File: src/rtl/trace_pkg.sv
// Shared encodings and entry-width helper for the write-back trace buffer.
// Defining TRACE_TIMESTAMP_EN widens each entry by a 32-bit cycle stamp.
package trace_pkg;

  typedef enum logic [1:0] {
    MODE_STOP = 2'd0,
    MODE_WRAP = 2'd1,
    MODE_TRIG = 2'd2,
    MODE_RSVD = 2'd3
  } trace_mode_t;

  typedef enum logic [1:0] {
    ST_RUN    = 2'd0,
    ST_POST   = 2'd1,
    ST_FROZEN = 2'd2
  } trace_state_t;

  localparam int TS_W = 32;

  function automatic int entry_width(input int addr_w, input int reg_w, input int data_w);
`ifdef TRACE_TIMESTAMP_EN
    return addr_w + reg_w + data_w + TS_W;
`else
    return addr_w + reg_w + data_w;
`endif
  endfunction

  localparam int ENTRY_W = entry_width(32, 5, 32);

endpackage

File: src/rtl/trace_ram.sv
// Trace entry storage: one synchronous write port, one combinational read port.
module trace_ram #(
  parameter int W     = 69,
  parameter int DEPTH = 16
) (
  input  logic                     clk,
  input  logic                     we,
  input  logic [$clog2(DEPTH)-1:0] waddr,
  input  logic [W-1:0]             wdata,
  input  logic [$clog2(DEPTH)-1:0] raddr,
  output logic [W-1:0]             rdata
);

  logic [W-1:0] mem [DEPTH];

  always_ff @(posedge clk) begin
    if (we) mem[waddr] <= wdata;
  end

  assign rdata = mem[raddr];

endmodule

File: src/rtl/wb_trace_buffer.sv
// Captures retiring register writes into a circular buffer with STOP/WRAP/TRIG policies.
// Optional TRACE_TIMESTAMP_EN adds a per-entry cycle stamp and the rd_ts output.
module wb_trace_buffer
  import trace_pkg::*;
#(
  parameter int DATA_W   = 32,
  parameter int ADDR_W   = 32,
  parameter int REG_W    = 5,
  parameter int DEPTH    = 16,
  parameter int POST_CNT = 4
) (
  input  logic                     clk,
  input  logic                     reset,
  input  logic                     enable,
  input  logic [1:0]               mode,
  input  logic [ADDR_W-1:0]        trig_pc,
  input  logic                     clear,
  input  logic                     wb_valid,
  input  logic [ADDR_W-1:0]        wb_pc,
  input  logic [REG_W-1:0]         wb_rd,
  input  logic [DATA_W-1:0]        wb_data,
  output logic                     rd_valid,
  input  logic                     rd_ready,
  output logic [ADDR_W-1:0]        rd_pc,
  output logic [REG_W-1:0]         rd_reg,
  output logic [DATA_W-1:0]        rd_data,
`ifdef TRACE_TIMESTAMP_EN
  output logic [TS_W-1:0]          rd_ts,
`endif
  output logic [$clog2(DEPTH):0]   count,
  output logic                     overflow,
  output logic                     triggered,
  output logic                     frozen
);

  localparam int PTR_W = $clog2(DEPTH);
  localparam int CNT_W = PTR_W + 1;
  localparam int EW    = entry_width(ADDR_W, REG_W, DATA_W);

  logic [PTR_W-1:0] wptr_reg, rptr_reg, post_reg;
  logic [CNT_W-1:0] count_reg;
  logic             overflow_reg, triggered_reg;
  trace_state_t     state_reg;
  trace_mode_t      eff_mode;
  logic             pop, cap_req, full, stop_mode, wr_en, overwrite, drop, trig_hit;
  logic [EW-1:0]    wdata, rdata;

  // Only TRIG mode can leave RUN, so POST keeps TRIG semantics until a clear.
  assign eff_mode  = (state_reg == ST_RUN) ? trace_mode_t'(mode) : MODE_TRIG;
  assign rd_valid  = (count_reg != '0);
  assign pop       = rd_valid & rd_ready;
  assign cap_req   = enable & wb_valid & (wb_rd != '0) & (state_reg != ST_FROZEN);
  assign full      = (count_reg == CNT_W'(DEPTH));
  assign stop_mode = (eff_mode == MODE_STOP) || (eff_mode == MODE_RSVD);
  assign wr_en     = cap_req & (~full | pop | ~stop_mode);
  assign overwrite = cap_req & full & ~pop & ~stop_mode;
  assign drop      = cap_req & full & ~pop & stop_mode;
  assign trig_hit  = wr_en & (state_reg == ST_RUN) & (eff_mode == MODE_TRIG) & (wb_pc == trig_pc);

`ifdef TRACE_TIMESTAMP_EN
  logic [TS_W-1:0] ts_reg;

  always_ff @(posedge clk or negedge reset) begin
    if (!reset) ts_reg <= '0;
    else        ts_reg <= ts_reg + 1'b1;
  end

  assign wdata = {wb_pc, wb_rd, wb_data, ts_reg};
  assign {rd_pc, rd_reg, rd_data, rd_ts} = rd_valid ? rdata : '0;
`else
  assign wdata = {wb_pc, wb_rd, wb_data};
  assign {rd_pc, rd_reg, rd_data} = rd_valid ? rdata : '0;
`endif

  trace_ram #(.W(EW), .DEPTH(DEPTH)) u_ram (
    .clk   (clk),
    .we    (wr_en & ~clear),
    .waddr (wptr_reg),
    .wdata (wdata),
    .raddr (rptr_reg),
    .rdata (rdata)
  );

  always_ff @(posedge clk or negedge reset) begin
    if (!reset) begin
      wptr_reg      <= '0;
      rptr_reg      <= '0;
      count_reg     <= '0;
      post_reg      <= '0;
      overflow_reg  <= 1'b0;
      triggered_reg <= 1'b0;
      state_reg     <= ST_RUN;
    end else if (clear) begin
      wptr_reg      <= '0;
      rptr_reg      <= '0;
      count_reg     <= '0;
      post_reg      <= '0;
      overflow_reg  <= 1'b0;
      triggered_reg <= 1'b0;
      state_reg     <= ST_RUN;
    end else begin
      if (wr_en) wptr_reg <= wptr_reg + 1'b1;
      if (pop || overwrite) rptr_reg <= rptr_reg + 1'b1;
      if (wr_en && !pop && !full)   count_reg <= count_reg + 1'b1;
      else if (pop && !wr_en)       count_reg <= count_reg - 1'b1;
      if (overwrite || drop) overflow_reg <= 1'b1;
      case (state_reg)
        ST_RUN: begin
          if (trig_hit) begin
            triggered_reg <= 1'b1;
            post_reg      <= PTR_W'(POST_CNT);
            state_reg     <= (POST_CNT == 0) ? ST_FROZEN : ST_POST;
          end
        end
        ST_POST: begin
          if (wr_en) begin
            post_reg <= post_reg - 1'b1;
            if (post_reg == PTR_W'(1)) state_reg <= ST_FROZEN;
          end
        end
        default: state_reg <= ST_FROZEN;
      endcase
    end
  end

  assign count     = count_reg;
  assign overflow  = overflow_reg;
  assign triggered = triggered_reg;
  assign frozen    = (state_reg == ST_FROZEN);

endmodule
File: config.mk
export PLATFORM = asap7
export DESIGN_NAME = wb_trace_buffer
export DESIGN_NICKNAME = d
export VERILOG_FILES = /design/src/rtl/trace_pkg.sv /design/src/rtl/trace_ram.sv /design/src/rtl/wb_trace_buffer.sv
export SDC_FILE = /design/constraint.sdc
export NUM_CORES = 1
export LEC_CHECK = 0
export BUFFER_PORTS_ARGS = -buffer_cell BUFx2_ASAP7_75t_R
export CAP_MARGIN = 20
export CORE_ASPECT_RATIO = 0.5
export CORE_MARGIN = 1
export CORE_UTILIZATION = 62
export CORNER = WC
export DETAILED_ROUTE_END_ITERATION = 8
export PLACE_DENSITY = 0.82
export SLEW_MARGIN = 10
export SYNTH_ARGS = -nofsm -noshare
export SYNTH_HDL_FRONTEND = slang
export SYNTH_SLANG_ARGS = --single-unit
File: constraint.sdc
# times in ps, capacitances in fF
create_clock -name clk -period 630 [get_ports clk]
set_input_delay 126 -clock clk [delete_from_list [all_inputs] [get_ports clk]]
set_output_delay 126 -clock clk [all_outputs]
set_load 1 [all_outputs]
File: asap7_excerpts/config.mk
# From asap7/config.mk (excerpt)
# The design's config.mk overrides what is set with ?=.
export DONT_USE_CELLS          = *x1p*_ASAP7* *xp*_ASAP7*
export DONT_USE_CELLS          += SDF* ICG*
export PLACE_DENSITY ?= 0.60
export MIN_ROUTING_LAYER       ?= M2
export MIN_CLK_ROUTING_LAYER   ?= M4
export MAX_ROUTING_LAYER       ?= M7
File: asap7_excerpts/tech.lef
# From asap7/lef/asap7_tech_1x_201209.lef (excerpt)
LAYER M1
  TYPE ROUTING ;
  DIRECTION VERTICAL ;
  PITCH 0.036 ;
  WIDTH 0.018 ;
END M1
LAYER M2
  TYPE ROUTING ;
  DIRECTION HORIZONTAL ;
  WIDTH 0.018 ;
  PITCH 0.045 0.036 ;
END M2
LAYER M3
  TYPE ROUTING ;
  DIRECTION VERTICAL ;
  PITCH 0.036 ;
  WIDTH 0.018 ;
END M3
LAYER M4
  TYPE ROUTING ;
  DIRECTION HORIZONTAL ;
  PITCH 0.048 ;
  WIDTH 0.024 ;
END M4
LAYER M5
  TYPE ROUTING ;
  DIRECTION VERTICAL ;
  PITCH 0.048 ;
  WIDTH 0.024 ;
END M5
LAYER M6
  TYPE ROUTING ;
  DIRECTION HORIZONTAL ;
  PITCH 0.064 ;
  WIDTH 0.032 ;
END M6
LAYER M7
  TYPE ROUTING ;
  DIRECTION VERTICAL ;
  PITCH 0.064 ;
  WIDTH 0.032 ;
  TYPE ROUTING ;
  DIRECTION VERTICAL ;
END M7
# From asap7/lef/asap7sc7p5t_28_R_1x_220121a.lef (excerpt)
SITE asap7sc7p5t
  CLASS CORE ;
  SIZE 0.054 BY 0.270 ;
END asap7sc7p5t
File: asap7_excerpts/setRC.tcl
# From asap7/setRC.tcl (excerpt)
# kohm/um and fF/um, for estimates until the routed wires are extracted.
set_layer_rc -layer M2 -resistance 4.62311E-02 -capacitance 1.84542E-01
set_layer_rc -layer M3 -resistance 3.63251E-02 -capacitance 1.53955E-01
set_layer_rc -layer M4 -resistance 2.03083E-02 -capacitance 1.89434E-01
set_layer_rc -layer M5 -resistance 1.93005E-02 -capacitance 1.71593E-01
set_layer_rc -layer M6 -resistance 1.18619E-02 -capacitance 1.76146E-01
set_layer_rc -layer M7 -resistance 1.25311E-02 -capacitance 1.47030E-01
set_wire_rc -signal -resistance 3.23151E-02 -capacitance 1.73323E-01
set_wire_rc -clock -resistance 5.13971E-02 -capacitance 1.44549E-01
File: asap7_excerpts/cells.lib
/* An excerpt, not the whole library; the values are those that the flow read. It holds, for a
   selection of cell families, the type with the most instances after synthesis of run 1. It also
   covers part of the worst setup path after layout of run 1. Delay tables are given for some arcs
   of that path. Of an arc's conditions, only those that set its delay on the path are kept. Units
   and nominal conditions, the same in each file, are given once. Other cells, attributes and tables
   are omitted. */
/* asap7/lib/NLDM/asap7sc7p5t_AO_RVT_SS_nldm_211120.lib.gz */
library (asap7sc7p5t_AO_RVT_SS_nldm_211120) {
  delay_model : table_lookup;
  capacitive_load_unit (1,ff);
  leakage_power_unit : "1pW";
  time_unit : "1ps";
  voltage_unit : "1V";
  input_threshold_pct_fall : 50;
  input_threshold_pct_rise : 50;
  nom_temperature : 100;
  nom_voltage : 0.63;
  output_threshold_pct_fall : 50;
  output_threshold_pct_rise : 50;
  slew_lower_threshold_pct_fall : 10;
  slew_lower_threshold_pct_rise : 10;
  slew_upper_threshold_pct_fall : 90;
  slew_upper_threshold_pct_rise : 90;
  operating_conditions (PVT_0P63V_100C) {
    process : 1;
    temperature : 100;
    voltage : 0.63;
  }
  lu_table_template (delay_template_7x7_x1) {
    variable_1 : input_net_transition;
    variable_2 : total_output_net_capacitance;
  }
  cell (AO21x1_ASAP7_75t_R) {
    area : 0.08748;
    leakage_power () {
      value : 1595.57;
    }
    pin (Y) {
      direction : output;
      function : "(A1 * A2) + (B)";
      max_capacitance : 46.08;
      timing () {
        related_pin : "B";
        timing_sense : positive_unate;
        timing_type : combinational;
        when : "(!A1 * A2)";
        cell_fall (delay_template_7x7_x1) {
          index_1 ("5, 10, 20, 40, 80, 160, 320");
          index_2 ("0.72, 1.44, 2.88, 5.76, 11.52, 23.04, 46.08");
          values ( \
            "31.2939, 35.9284, 43.8623, 58.3496, 86.4216, 142.189, 253.517", \
            "32.5565, 37.1781, 45.1118, 59.6041, 87.6796, 143.442, 254.774", \
            "34.9007, 39.5338, 47.4676, 61.9615, 90.0488, 145.816, 257.153", \
            "39.6074, 44.2429, 52.202, 66.7101, 94.7986, 150.574, 261.908", \
            "46.4002, 51.3717, 59.6695, 74.382, 102.516, 158.295, 269.628", \
            "56.1711, 61.4026, 69.9784, 84.9869, 113.421, 169.265, 280.581", \
            "69.7435, 75.4813, 84.6152, 100.108, 128.731, 184.926, 296.471" \
          );
        }
      }
    }
    pin (A1) {
      direction : input;
      capacitance : 0.514506;
      rise_capacitance : 0.514506;
      fall_capacitance : 0.50706;
    }
    pin (A2) {
      direction : input;
      capacitance : 0.528252;
      rise_capacitance : 0.528014;
      fall_capacitance : 0.528252;
    }
    pin (B) {
      direction : input;
      capacitance : 0.529141;
      rise_capacitance : 0.525341;
      fall_capacitance : 0.529141;
    }
  }
}
/* asap7/lib/NLDM/asap7sc7p5t_INVBUF_RVT_SS_nldm_220122.lib.gz */
library (asap7sc7p5t_INVBUF_RVT_SS_nldm_211120) {
  lu_table_template (delay_template_7x7_x1) {
    variable_1 : input_net_transition;
    variable_2 : total_output_net_capacitance;
  }
  cell (BUFx10_ASAP7_75t_R) {
    area : 0.20412;
    pin (Y) {
      direction : output;
      function : "A";
      max_capacitance : 368.64;
      timing () {
        related_pin : "A";
        timing_sense : positive_unate;
        timing_type : combinational;
        cell_fall (delay_template_7x7_x1) {
          index_1 ("5, 10, 20, 40, 80, 160, 320");
          index_2 ("5.76, 11.52, 23.04, 46.08, 92.16, 184.32, 368.64");
          values ( \
            "32.3853, 36.8592, 44.1541, 56.7134, 80.0763, 125.787, 216.739", \
            "34.0828, 38.5635, 45.8625, 58.4342, 81.7716, 127.486, 218.423", \
            "37.6136, 42.1007, 49.3961, 61.9774, 85.3531, 131.075, 222.003", \
            "45.1951, 49.647, 57.0122, 69.4971, 92.7854, 138.49, 229.458", \
            "57.9584, 62.5865, 70.0103, 82.6029, 105.937, 151.331, 242.296", \
            "75.3823, 80.4939, 88.4655, 101.616, 124.958, 170.471, 261.247", \
            "98.1102, 103.774, 112.68, 126.6, 150.606, 196.411, 287.094" \
          );
        }
      }
    }
    pin (A) {
      direction : input;
      capacitance : 1.12356;
      rise_capacitance : 1.12356;
      fall_capacitance : 1.12334;
    }
  }
}
/* asap7/lib/NLDM/asap7sc7p5t_OA_RVT_SS_nldm_211120.lib.gz */
library (asap7sc7p5t_OA_RVT_SS_nldm_211120) {
  cell (OA21x2_ASAP7_75t_R) {
    area : 0.10206;
    leakage_power () {
      value : 2495.68;
    }
    pin (Y) {
      direction : output;
      function : "(A1 * B) + (A2 * B)";
      max_capacitance : 92.16;
    }
    pin (A1) {
      direction : input;
      capacitance : 0.513005;
      rise_capacitance : 0.508331;
      fall_capacitance : 0.513005;
    }
    pin (A2) {
      direction : input;
      capacitance : 0.542924;
      rise_capacitance : 0.542924;
      fall_capacitance : 0.542145;
    }
    pin (B) {
      direction : input;
      capacitance : 0.531608;
      rise_capacitance : 0.531608;
      fall_capacitance : 0.525547;
    }
  }
}
/* asap7/lib/NLDM/asap7sc7p5t_SEQ_RVT_SS_nldm_220123.lib */
library (asap7sc7p5t_SEQ_RVT_SS_nldm_220123) {
  lu_table_template (delay_template_7x7) {
    variable_1 : input_net_transition;
    variable_2 : total_output_net_capacitance;
  }
  cell (DFFASRHQNx1_ASAP7_75t_R) {
    area : 0.37908;
    pin (QN) {
      direction : output;
      function : "IQN";
      max_capacitance : 46.08;
      timing () {
        related_pin : "CLK";
        timing_sense : non_unate;
        timing_type : rising_edge;
        cell_fall (delay_template_7x7) {
          index_1 ("5, 10, 20, 40, 80, 160, 320");
          index_2 ("0.72, 1.44, 2.88, 5.76, 11.52, 23.04, 46.08");
          values ( \
            "80.3453, 89.6984, 103.894, 124.444, 157.11, 215.258, 327.35", \
            "82.1774, 91.5516, 105.75, 126.286, 158.988, 217.08, 329.112", \
            "85.879, 95.2297, 109.433, 129.978, 162.66, 220.817, 332.963", \
            "92.7843, 102.134, 116.347, 136.878, 169.595, 227.733, 339.94", \
            "103.8, 113.186, 127.4, 147.952, 180.674, 238.76, 350.848", \
            "119.48, 128.851, 143.06, 163.615, 196.357, 254.443, 366.515", \
            "141.763, 151.05, 165.217, 185.76, 218.484, 276.574, 388.898" \
          );
        }
      }
    }
    pin (CLK) {
      direction : input;
      capacitance : 0.433982;
      rise_capacitance : 0.433982;
      fall_capacitance : 0.433396;
    }
    pin (D) {
      direction : input;
      capacitance : 0.527811;
      rise_capacitance : 0.527811;
      fall_capacitance : 0.521693;
    }
    pin (RESETN) {
      direction : input;
      capacitance : 0.704025;
      rise_capacitance : 0.704025;
      fall_capacitance : 0.701066;
    }
    pin (SETN) {
      direction : input;
      capacitance : 1.02641;
      rise_capacitance : 1.02641;
      fall_capacitance : 1.0259;
    }
    ff (IQN,IQNN) {
      clear : "!SETN";
      clocked_on : "CLK";
      next_state : "!D";
      preset : "!RESETN";
    }
  }
  cell (DFFHQNx1_ASAP7_75t_R) {
    area : 0.2916;
    leakage_power () {
      value : 3148.24;
    }
    pin (QN) {
      direction : output;
      function : "IQN";
      max_capacitance : 46.08;
    }
    pin (CLK) {
      direction : input;
      capacitance : 0.446638;
      rise_capacitance : 0.446567;
      fall_capacitance : 0.446638;
    }
    pin (D) {
      direction : input;
      capacitance : 0.524726;
      rise_capacitance : 0.524726;
      fall_capacitance : 0.518657;
    }
    ff (IQN,IQNN) {
      clocked_on : "CLK";
      next_state : "!D";
    }
  }
}
/* asap7/lib/NLDM/asap7sc7p5t_SIMPLE_RVT_SS_nldm_211120.lib.gz */
library (asap7sc7p5t_SIMPLE_RVT_SS_nldm_211120) {
  cell (AND2x2_ASAP7_75t_R) {
    area : 0.08748;
    leakage_power () {
      value : 2258.46;
    }
    pin (Y) {
      direction : output;
      function : "(A * B)";
      max_capacitance : 92.16;
    }
    pin (A) {
      direction : input;
      capacitance : 0.447496;
      rise_capacitance : 0.447496;
      fall_capacitance : 0.437154;
    }
    pin (B) {
      direction : input;
      capacitance : 0.490388;
      rise_capacitance : 0.489888;
      fall_capacitance : 0.490388;
    }
  }
  cell (NOR2x1_ASAP7_75t_R) {
    area : 0.08748;
    leakage_power () {
      value : 1352.53;
    }
    pin (Y) {
      direction : output;
      function : "(!A * !B)";
      max_capacitance : 46.08;
    }
    pin (A) {
      direction : input;
      capacitance : 0.940205;
      rise_capacitance : 0.913092;
      fall_capacitance : 0.940205;
    }
    pin (B) {
      direction : input;
      capacitance : 0.955654;
      rise_capacitance : 0.955654;
      fall_capacitance : 0.953931;
    }
  }
}
; After elaboration in Yosys (flattened, before gate mapping)
; Memory sizes are Yosys's and may differ from the RTL's.
; Cells that the tools add are included.
[word_totals]
regBits = 21
ramBits = 1104
output_inout_bits = 78
wordCells = 91
mem_count = 1
[op_classes]
add_sub_neg = 5
eq_ne = 11
n_mux = 25
bitwise = 19
n_reduce_logical = 23
[mem_list]
columns = memory, words, word_bits, read_ports, rd_ports_with_merged_regs, wr, line_no
row1 = u_ram.mem, 16, 69, 1, 0, 1, trace_ram.sv:14  ; logic [W-1:0] mem [DEPTH];
[ops]
columns = cell, n
row1 = $mux W69, 1
row2 = $eq A32 B32 Y1, 1
row3 = $mux W4, 7
row4 = $mux W5, 3
row5 = $and A1 B1 Y1, 13
row6 = $mux W2, 5
row7 = $reduce_bool A2 Y1, 5
row8 = $reduce_bool A5 Y1, 2
row9 = $ne A3 B3 Y1 const B, 3
row10 = $add A4 B1 Y4 const B, 2
row11 = $pmux W4 S2, 1
row12 = $mux W1, 7
row13 = $eq A2 B2 Y1 const B, 3
row14 = $reduce_and A3 Y1, 2
row15 = $reduce_bool A3 Y1, 2
row16 = $add A5 B1 Y5 const B, 1
row17 = $eq A5 B5 Y1 const B, 1
row18 = $sub A5 B1 Y5 const B, 1
row19 = $eq A4 B1 Y1 const B, 1
row20 = $logic_not A2 Y1, 2
row21 = $not A1 Y1, 4
row22 = $pmux W2 S2, 1
row23 = $sub A4 B1 Y4 const B, 1
row24 = $logic_and A1 B1 Y1, 3
row25 = 6 further kinds, 11

; Longest topological paths before layout
; Gate-level depths: netlist of run 1.
[logic_depth]
word_depth = 13
depth_mapped = 10
ltp_nobuf = 7

; Modules after synthesis
; Synthesis of run 1 repeated with hierarchy kept, for this count alone.
[unflattened]
hier_cells = 6022
area_unflattened_um2 = 758.729
[modules_own_cells]
columns = mod, n_inst, cells_per_inst, area_each_um2, seq_area_each_um2
row1 = trace_ram, 1, 5728, 724.145, 321.926
row2 = wb_trace_buffer, 1, 294, 34.584, 7.961

; Worst setup path before layout of run 1
; No wires, ideal clock.
[synth_path]
path_kind = reg2out
start = register rptr_reg[0]
end = output rd_pc[31]
arrival_ps = 471.1
t_required_ps = 504.0
path_slack_ps = 32.9
stages_incl_launch_ff = 9
path_buffers = 3
cell_sequence = DFFASRHQNx1 BUFx2 BUFx2 BUFx2 NAND2x1 OA211x2 OR3x1 OA211x2 OA21x2
[synth_via]
elab_chain_len = 2
[synth_lines]
columns = element, line_no
row1 = from (decl), wb_trace_buffer.sv:40  ; logic [PTR_W-1:0] wptr_reg, rptr_reg, post_reg;
row2 = from (signal assigned), wb_trace_buffer.sv:103  ; if (pop || overwrite) rptr_reg <= rptr_reg + 1'b1;
row3 = $mem_v2 Z16 W69, n/a
row4 = $mux W69, wb_trace_buffer.sv:72  ; assign {rd_pc, rd_reg, rd_data} = rd_valid ? rdata : '0;
row5 = to (decl), wb_trace_buffer.sv:24  ; output logic [ADDR_W-1:0] rd_pc,
; No other way between the ends.

; Worst setup path in the final report of run 1
[layout_path]
start = register rptr_reg[0]
end = output rd_pc[16]
; Same word-level chain as after synthesis.

; Use of the excerpt's cells after synthesis of run 1
[synth_cells_by_type]
columns = cell_type, n, area_um2
row1 = AO21x1, 1331, 116.436
row2 = DFFHQNx1, 1104, 321.926
row3 = NOR2x1, 986, 86.255
row4 = AND2x2, 395, 34.555
row5 = OA21x2, 381, 38.885
row6 = DFFASRHQNx1, 21, 7.961
row7 = other types (35), 1904, 174.727
row8 = all cells, 6122, 780.744

; Worst setup path after layout of run 1, arc by arc
; Loads are pin plus wire capacitance. Wire resistance can move a delay away from a plain table lookup.
[layout_path_start]
path_kind = reg2out
launch_clock_arrival_ps = 127.4
[layout_path_arcs]
columns = cell_type, pins, edges, input_wire_delay_ps, input_transition_ps, fanout, load_cap_fF, cell_delay_ps
row1 = DFFASRHQNx1, CLK->QN, rise->fall, 0.0, 25.3, 2, 2.38, 106.2
row2 = BUFx10, A->Y, fall->fall, 0.1, 55.4, 8, 20.93, 58.9
row3 = BUFx12f, A->Y, fall->fall, 1.7, 37.8, 52, 42.58, 41.6
row4 = AND2x2, A->Y, fall->fall, 25.4, 92.7, 1, 0.58, 54.0
row5 = AO21x1, B->Y, fall->fall, 0.0, 14.6, 1, 0.58, 32.7
row6 = OR2x2, B->Y, fall->fall, 0.0, 14.3, 1, 0.42, 33.5
row7 = OA211x2, B->Y, fall->fall, 0.0, 13.4, 1, 0.65, 52.1
row8 = OR3x1, C->Y, fall->fall, 0.1, 20.5, 1, 0.82, 47.1
row9 = INVx1, A->Y, fall->rise, 0.1, 20.7, 1, 0.70, 15.2
row10 = OA21x2, A2->Y, rise->rise, 0.1, 16.6, 1, 1.27, 32.6
row11 = BUFx2, A->Y, rise->rise, 0.2, 19.2, 1, 1.24, 28.8
[layout_capture]
arrival_ps = 658.0
t_required_ps = 504.0
path_slack_ps = -154.0

==> results of run 1 <==
metal layers:
layer	share of wire, %	vias to the layer above
M7	0	-
M6	0.040	0
M5	2.3	6
M4	15	330
M3	47	3976
M2	36	29600
M1	-	20500
critical path, stage by stage (launching register included):
cell and delay, ps:
DFFASRHQNx1_ASAP7_75t_R 106, BUFx10_ASAP7_75t_R 59, BUFx12f_ASAP7_75t_R 42, AND2x2_ASAP7_75t_R 54, AO21x1_ASAP7_75t_R 33, OR2x2_ASAP7_75t_R 33
OA211x2_ASAP7_75t_R 52, OR3x1_ASAP7_75t_R 47, INVx1_ASAP7_75t_R 15, OA21x2_ASAP7_75t_R 33, BUFx2_ASAP7_75t_R 29
worst max-delay path by stage:
stage,from,to,depth (start not counted)
6_report,rptr_reg[0]$_DFFE_PN0P_,rd_pc[16],10
5_1_grt,rptr_reg[0]$_DFFE_PN0P_,rd_pc[15],10
4_1_cts,rptr_reg[0]$_DFFE_PN0P_,rd_reg[0],10
3_5_place_dp,rptr_reg[0]$_DFFE_PN0P_,rd_data[29],9
3_3_place_gp,rptr_reg[0]$_DFFE_PN0P_,rd_data[29],9
2_1_floorplan,rptr_reg[0]$_DFFE_PN0P_,rd_pc[31],8
area by class of cell:
type	instances	area [um2]	share of cell area [%]
Clock buffer	81	26.5	3.20
Clock inverter	15	2.03	0.244
Inverter	291	13.2	1.59
Multi-Input combinational cell	4139	384	46.3
Sequential cell	1125	330	39.8
Tap cell	278	8.11	0.977
Tie cell	21	0.919	0.111
Timing Repair Buffer	623	64.6	7.79
per-stage QoR:
step	setup TNS [ps]	util, %
floorplan	0	-
global placement	-193	63.7
CTS	-8823	66.4
finish	-8918	66.6
detailed placement	-292	63.7
global route	-9929	66.6
cells by family after synthesis:
group / after synthesis / synth area share (%)
XOR/XNOR: 21 / 0.431
other: 1 / 0.00560
AO/OA/AOI/OAI: 2120 / 26.0
adder cells (fa/ha/maj): 1 / 0.0168
AND/OR/NAND/NOR: 1997 / 22.5
flip-flops: 1125 / 42.3
buffers and inverters: 857 / 8.73
power breakdown:
group          total [W]  internal, W  switching [W]  leakage (nW)
Sequential       0.00197      0.00188      0.0000937          3690
Clock            0.00131     0.000743       0.000569           607
Combinational    0.00165     0.000887       0.000757          7410
synth_stat cells (all sizes together) (21+ instances only):
cell type / instances / area (um2)
AO21: 1364 / 120
NOR2: 986 / 86.3
OR2: 71 / 6.21
DFFASRHQN: 21 / 7.96
AND2: 395 / 34.6
AND3: 60 / 5.95
INV: 291 / 12.8
OR3: 151 / 13.2
NAND2: 314 / 27.5
DFFHQN: 1104 / 322
OA211: 274 / 32.0
BUF: 566 / 55.4
OAI21: 71 / 8.28
OA21: 381 / 38.9
timing repair:
item | CTS | global route
gates resized for setup | 89 | 65
cloned | 1 | 4
setup endpoints to repair | 69 | 69
setup buffers | 2 | 2
pin swaps | 5 | 10
==> results.md, run 1 <==
| Stage | Quantity | Value |
|:---|:---|:---|
| flow run | Max Cap Viol | 0 |
| cts | TritonCTS clock tree | built |
| cts | Clock-pin slew on the worst setup and hold paths | 34 ps |
| sta | Fin. max-slew vios | 0 |
| layout | Synth-to-layout area growth | 6.24% |
| critical path | WS Path Type | reg2out |
| min path | Classification of the worst-slack hold path | in2async |
| place | Minimum setup slack after placement | -20.5 ps |
| global route | Global routing M4 resource utilization | 3.21% |
| layout | Layout Nets | 6363 |
| layout | Commonest non-fill, non-tap cells in the layout | 1331 x AO21x1_ASAP7_75t_R, 1104 x DFFHQNx1_ASAP7_75t_R, 986 x NOR2x1_ASAP7_75t_R |
| logic synthesis | Async set-or-reset flop fraction in the synthesized netlist | 1.87% |
| logic synthesis | Number of distinct library cells after synthesis | 41 |
| sta | F_max | 1280 MHz |
| sta | Minimum clock period | 784 ps |
| logic synthesis | Mapped Avg Cell Area | 0.128 um2 |
| routing | Detail-routed via count per cell | 8.27 |
| critical path | Startpoint types | flop |
| routing | Overall via count from detail_route | 54400 |
| die | Total die area | 1410 um2 |
| global route | Wire length of the first global-routing pass | 26300 um |
| power | PD cells | 5950 nW/um2 |
| place | Number of port buffers | 186 |
| cts | Maximum buffer depth of the clock tree | 3 |
| power | Total leakage power | 11700 nW |
| critical path | Worst R2R Path Depth | 8 |
| global route | Total routing resource utilization after global routing | 14.3% |
| critical path | Register-to-register path setup slack | 10 ps |
| global route | Gr busiest metal | M2 |
| routing | M2 Routed Length | 6230 um |
| die | Horizontal die dimension | 52.2 um |
| die | Standard cell core area | 1240 um2 |
| routing | M3 wire length | 8110 um |
| critical path | CP endpoint kind | output port |
| place | Dpl cell area | 794 um2 |
| logic synthesis | Warnings, synthesis | 1 |
| routing | Number of detailed-routing iterations run before antenna repair | 5 |
| die | Number of placement rows | 92 |
| cts | CTS sink count | 1125 |
| sta | Final hold violations | 0 |
| critical path | Crit Reg-Reg Startpoint | count[1]$_DFFE_PN0P_ |
| global route | Number of global-route vias before repair | 48900 |
| logic synthesis | Combined area of all synthesized cells | 781 um2 |
| global route | M2 track demand over resource | 35.9% |
| logic synthesis | Synth Register Bits | 1125 |
| cts | Number of buffers inserted for hold repair after clock tree synthesis | 0 |
| sta | Setup Viol. Count Final | 69 |
| routing | M4 Routed Length | 2610 um |
| critical path | Largest fanout on the critical path | 52 |
| logic synthesis | Post-synthesis sequential area ratio | 42.3% |
| routing | Antenna Nets Post-Route | 0 |
| power | Max VDD drop | 3.09 mV |
| critical path | WP data required | 504 ps |
| layout | Most common cell after layout, fill and taps aside | AO21x1_ASAP7_75t_R |
| layout | Inserted Diodes | 0 |
| global route | Total gr overflow | 0 |
| layout | Final design area excluding fillers | 829 um2 |
| die | Starting Density | 62.7% |
| cts | H-tree level count | 2 |
| routing | Wire length after detailed routing | 17400 um |
| place | Routability congestion estimate from global placement | 0.606 |
| power | Power consumption | 0.00494 W |
| cts | Clock insertion delay at the later pin of the skew report | 135 ps |
| logic synthesis | Most instantiated flip-flop cell in the synthesis netlist | DFFHQNx1_ASAP7_75t_R |
| layout | Share of cells above drive strength 1 | 30.3% |
| place | Placed insts | 6469 |
| sta | Least setup slack across all paths after layout | -154 ps |
| run status | Violations in the final reports | negative setup slack |
| routing | Violation count after the first detailed-route iteration | 1289 |
| routing | Final routed wire length divided by cell count | 2.64 um |
| place | Post-detail-place hpwl | 11800 um |
| sta | Slew at the pin closest to its max-slew limit | 190 ps |
| die | IO Count | 187 |
| sta | Setup repair after global routing missed its margin | true |
| global route | GR M3 Demand/Resource | 28.5% |
| sta | Final clock skew | 19.4 ps |
| critical path | Worst reg2reg endpoint | u_ram.mem[2][27]$_DFFE_PP_ |
| cts | Root buf cell | BUFx16f_ASAP7_75t_R |
| sta | Worst Hold Margin | 16.5 ps |
| logic synthesis | Cells after synthesis | 6122 |
| cts | CTS buffer count | 53 |
| run status | Result of the run | finished with violations |
| sta | Worst relative slew slack | 40.7% |
| sta | Fin crit share | 124% |
| layout | Cell Count, Final, Fillers Out | 6573 |
| routing | DRC viols | 0 |
| layout | Count of filler cells inserted in the layout | 5864 |
| critical path | Critical path arrival | 658 ps |
| die | Die boundary height | 27.1 um |
| global route | Maximum number of pins on one net before global-route repair | 57 |
| layout | Number of flip-flops under the largest register name | 1104 |
Note: power is estimated with default switching activity, not from simulation.
==> inputs of run 2 (changes only) <==
--- a/config.mk
+++ b/config.mk
@@ -8,7 +8,7 @@
 export BUFFER_PORTS_ARGS = -buffer_cell BUFx2_ASAP7_75t_R
 export CAP_MARGIN = 20
 export CORE_ASPECT_RATIO = 0.5
-export CORE_MARGIN = 1
+export CORE_MARGIN = 2
 export CORE_UTILIZATION = 62
 export CORNER = WC
 export DETAILED_ROUTE_END_ITERATION = 8
==> run 2 against run 1 <==
Combinational power barely moved. Clock-buffer cell count is 2 higher. Critical path type unchanged. Hold slack gained 6.4 ps. Largest power group unchanged. Critical endpoint unchanged. The run still ends with negative setup slack unresolved. Routed wire length down 0.14%. Critical path depth grew 1. Total power up 0.59%.
==> results.md, run 2 (synthesis results as in run 1) <==
| Stage | Quantity | Value | Delta |
|:---|:---|:---|:---|
| critical path | WP data required | 504 ps | about the same |
| cts | TritonCTS clock tree | built |  |
| layout | Layout Nets | 6359 | -0.063% |
| critical path | Critical path arrival | 652 ps | -6 ps |
| run status | Result of the run | finished with violations |  |
| die | Standard cell core area | 1240 um2 | unchanged |
| routing | Antenna Nets Post-Route | 0 | unchanged |
| layout | Commonest non-fill, non-tap cells in the layout | 1331 x AO21x1_ASAP7_75t_R, 1104 x DFFHQNx1_ASAP7_75t_R, 986 x NOR2x1_ASAP7_75t_R |  |
| place | Minimum setup slack after placement | -25.4 ps | -4.91 ps |
| flow run | Max Cap Viol | 0 | unchanged |
| critical path | Peak per-stage delay on the critical path | 100 ps | -7 ps |
| layout | Footprint of the flip-flops and latches | 330 um2 | unchanged |
| power | Total leakage power | 11500 nW | -1.5% |
| sta | Setup repair after global routing missed its margin | true |  |
| layout | Number of flip-flops under the largest register name | 1104 | unchanged |
| cts | H-tree level count | 2 | unchanged |
| die | Die boundary height | 29.1 um | +7.4% |
| min path | Classification of the worst-slack hold path | in2async |  |
| routing | Violation count after the first detailed-route iteration | 1274 | -1.2% |
| global route | Wire length of the first global-routing pass | 26400 um | +0.32% |
| routing | Overall via count from detail_route | 54200 | -0.34% |
| place | Post-detail-place hpwl | 11900 um | +0.80% |
| cts | Clock insertion delay at the later pin of the skew report | 129 ps | -5 ps |
| layout | Count of filler cells inserted in the layout | 5891 | +0.46% |
| die | Total die area | 1580 um2 | +11% |
| sta | Minimum clock period | 778 ps | -5.69 ps |
| critical path | Startpoint types | flop |  |
| cts | CTS buffer count | 53 | unchanged |
| sta | Slew at the pin closest to its max-slew limit | 219 ps | +29.5 ps |
| sta | Final hold violations | 0 | unchanged |
| cts | Root buf cell | BUFx16f_ASAP7_75t_R |  |
| routing | DRC viols | 0 | unchanged |
| global route | Total routing resource utilization after global routing | 12.7% | -1.6 points |
| cts | CTS sink count | 1125 | unchanged |
| cts | Clock-pin slew on the worst setup and hold paths | 24 ps | -10 ps |
| routing | Number of detailed-routing iterations run before antenna repair | 4 | -1 |
| sta | Fin. max-slew vios | 0 | unchanged |
| routing | Detail-routed via count per cell | 8.25 | -0.30% |
| layout | Most common cell after layout, fill and taps aside | AO21x1_ASAP7_75t_R |  |
| layout | Cell Count, Final, Fillers Out | 6570 | -0.046% |
| sta | Worst Hold Margin | 22.9 ps | +6.44 ps |
| layout | Final design area excluding fillers | 825 um2 | -0.48% |
| routing | Wire length after detailed routing | 17400 um | -0.14% |
| sta | Setup Viol. Count Final | 69 | unchanged |
| run status | Violations in the final reports | negative setup slack |  |
| sta | Least setup slack across all paths after layout | -148 ps | +5.69 ps |
| critical path | Most common cell on crit path | OA21x2_ASAP7_75t_R |  |
| critical path | WS Path Type | reg2out |  |
| sta | Worst relative slew slack | 31.5% | -9.2 points |
| sta | Fin crit share | 124% | -0.90 points |
| place | Number of port buffers | 186 | unchanged |
| layout | Share of cells above drive strength 1 | 30.3% | -0.033 points |
| power | PD cells | 6020 nW/um2 | +1.1% |
| layout | Total area of multi-input combinational cells | 383 um2 | -0.33% |
| critical path | Largest fanout on the critical path | 33 | -37% |
| cts | Maximum buffer depth of the clock tree | 3 | unchanged |
| die | Starting Density | 62.7% | unchanged |
| die | IO Count | 187 | unchanged |
| place | Routability congestion estimate from global placement | 0.598 | -1.3% |
| global route | Total gr overflow | 0 | unchanged |
| layout | Inserted Diodes | 0 | unchanged |
| critical path | Sequence of cells on the critical path | BUFx3 -> BUFx12f -> BUFx12f -> AND2x2 -> AO21x1 -> OA21x2 -> OA21x2 -> OR3x1 -> INVx1 -> OA21x2 -> BUFx2 |  |
| critical path | CP endpoint kind | output port |  |
| place | Dpl cell area | 792 um2 | -0.17% |
| die | Horizontal die dimension | 54.2 um | +3.8% |
| global route | Maximum number of pins on one net before global-route repair | 46 | -19% |
| sta | Final clock skew | 14.5 ps | -4.91 ps |
| sta | F_max | 1280 MHz | +0.73% |
| critical path | Slowest-stage cell, CP | DFFASRHQNx1_ASAP7_75t_R |  |
| die | Number of placement rows | 92 | unchanged |
| layout | Synth-to-layout area growth | 5.73% |  |
| power | Max VDD drop | 3.87 mV | +25% |
| routing | Final routed wire length divided by cell count | 2.64 um | about the same |
| global route | Number of global-route vias before repair | 48700 | -0.37% |
| place | Placed insts | 6469 | unchanged |
[run 2: area by class of cell]
class	count	share of cell area [%]
Clock buffer	83	3.48
Clock inverter	14	0.178
Inverter	291	1.57
Multi-Input combinational cell	4139	46.4
Sequential cell	1125	40.0
Tap cell	278	0.982
Tie cell	21	0.111
Timing Repair Buffer	619	7.34
[run 2: report_power, final]
group	leakage, nW	total [W]	internal (W)	switching [W]
sequential	3690	0.00197	0.00188	0.0000934
combinational	7180	0.00162	0.000859	0.000752
clock	655	0.00138	0.000806	0.000568
total	11500	0.00497	0.00354	0.00141
[run 2: worst paths after layout]
kind | from | endpoint | slack, ps | cells past startpoint
worst max-delay path | rptr_reg[0]$_DFFE_PN0P_ | rd_pc[16] | -148 | 11
worst min-delay path | reset | count[1]$_DFFE_PN0P_ | 23 | 1
worst max register to register | count[3]$_DFFE_PN0P_ | u_ram.mem[8][49]$_DFFE_PP_ | 30 | 8
worst min register to register | triggered$_DFFE_PN0P_ | triggered$_DFFE_PN0P_ | 86 | 1
max in group asynchronous | reset | wptr_reg[3]$_DFFE_PN0P_ | 560 | 1
min in group clk | wb_pc[9] | u_ram.mem[3][46]$_DFFE_PP_ | 55 | 2
[run 2: through the flow]
| step | TNS, ps | util [%] | total power, W |
|---|---|---|---|
| CTS | -9446 | 66.2 | 0.00495 |
| detailed placement | -322 | 63.6 | 0.00361 |
| global route | -10167 | 66.3 | 0.00509 |
| floorplan | 0 | - | 0.00325 |
| finish | -9001 | 66.3 | 0.00497 |
| global placement | -250 | 63.6 | 0.00360 |
[run 2: metal layers]
layer  global-route usage, %  routed length [um]  part of all wire [%]
M7                    0.0455                   5                 0.029
M6                    0.0916                  14                 0.081
M5                      2.20                 458                   2.6
M4                      3.30                2530                    15
M3                      25.1                8080                    47
M2                      31.2                6270                    36
[run 2: what timing repair did]
action / 4_1_cts / 5_1_grt
setup endpoints to repair: 70 / 69
gates resized for setup: 38 / 28
pin swaps: 0 / 1
setup buffers: 0 / 3
cloned: 0 / 1
hold buffers: 0 / 0
[run 2: worst max-delay path, delay by kind of cell, from the launching register on]
kind / cells / cell delay, ps
compound gates: 4 / 124
buf+inv: 5 / 186
flops: 1 / 100
simple gates: 2 / 82
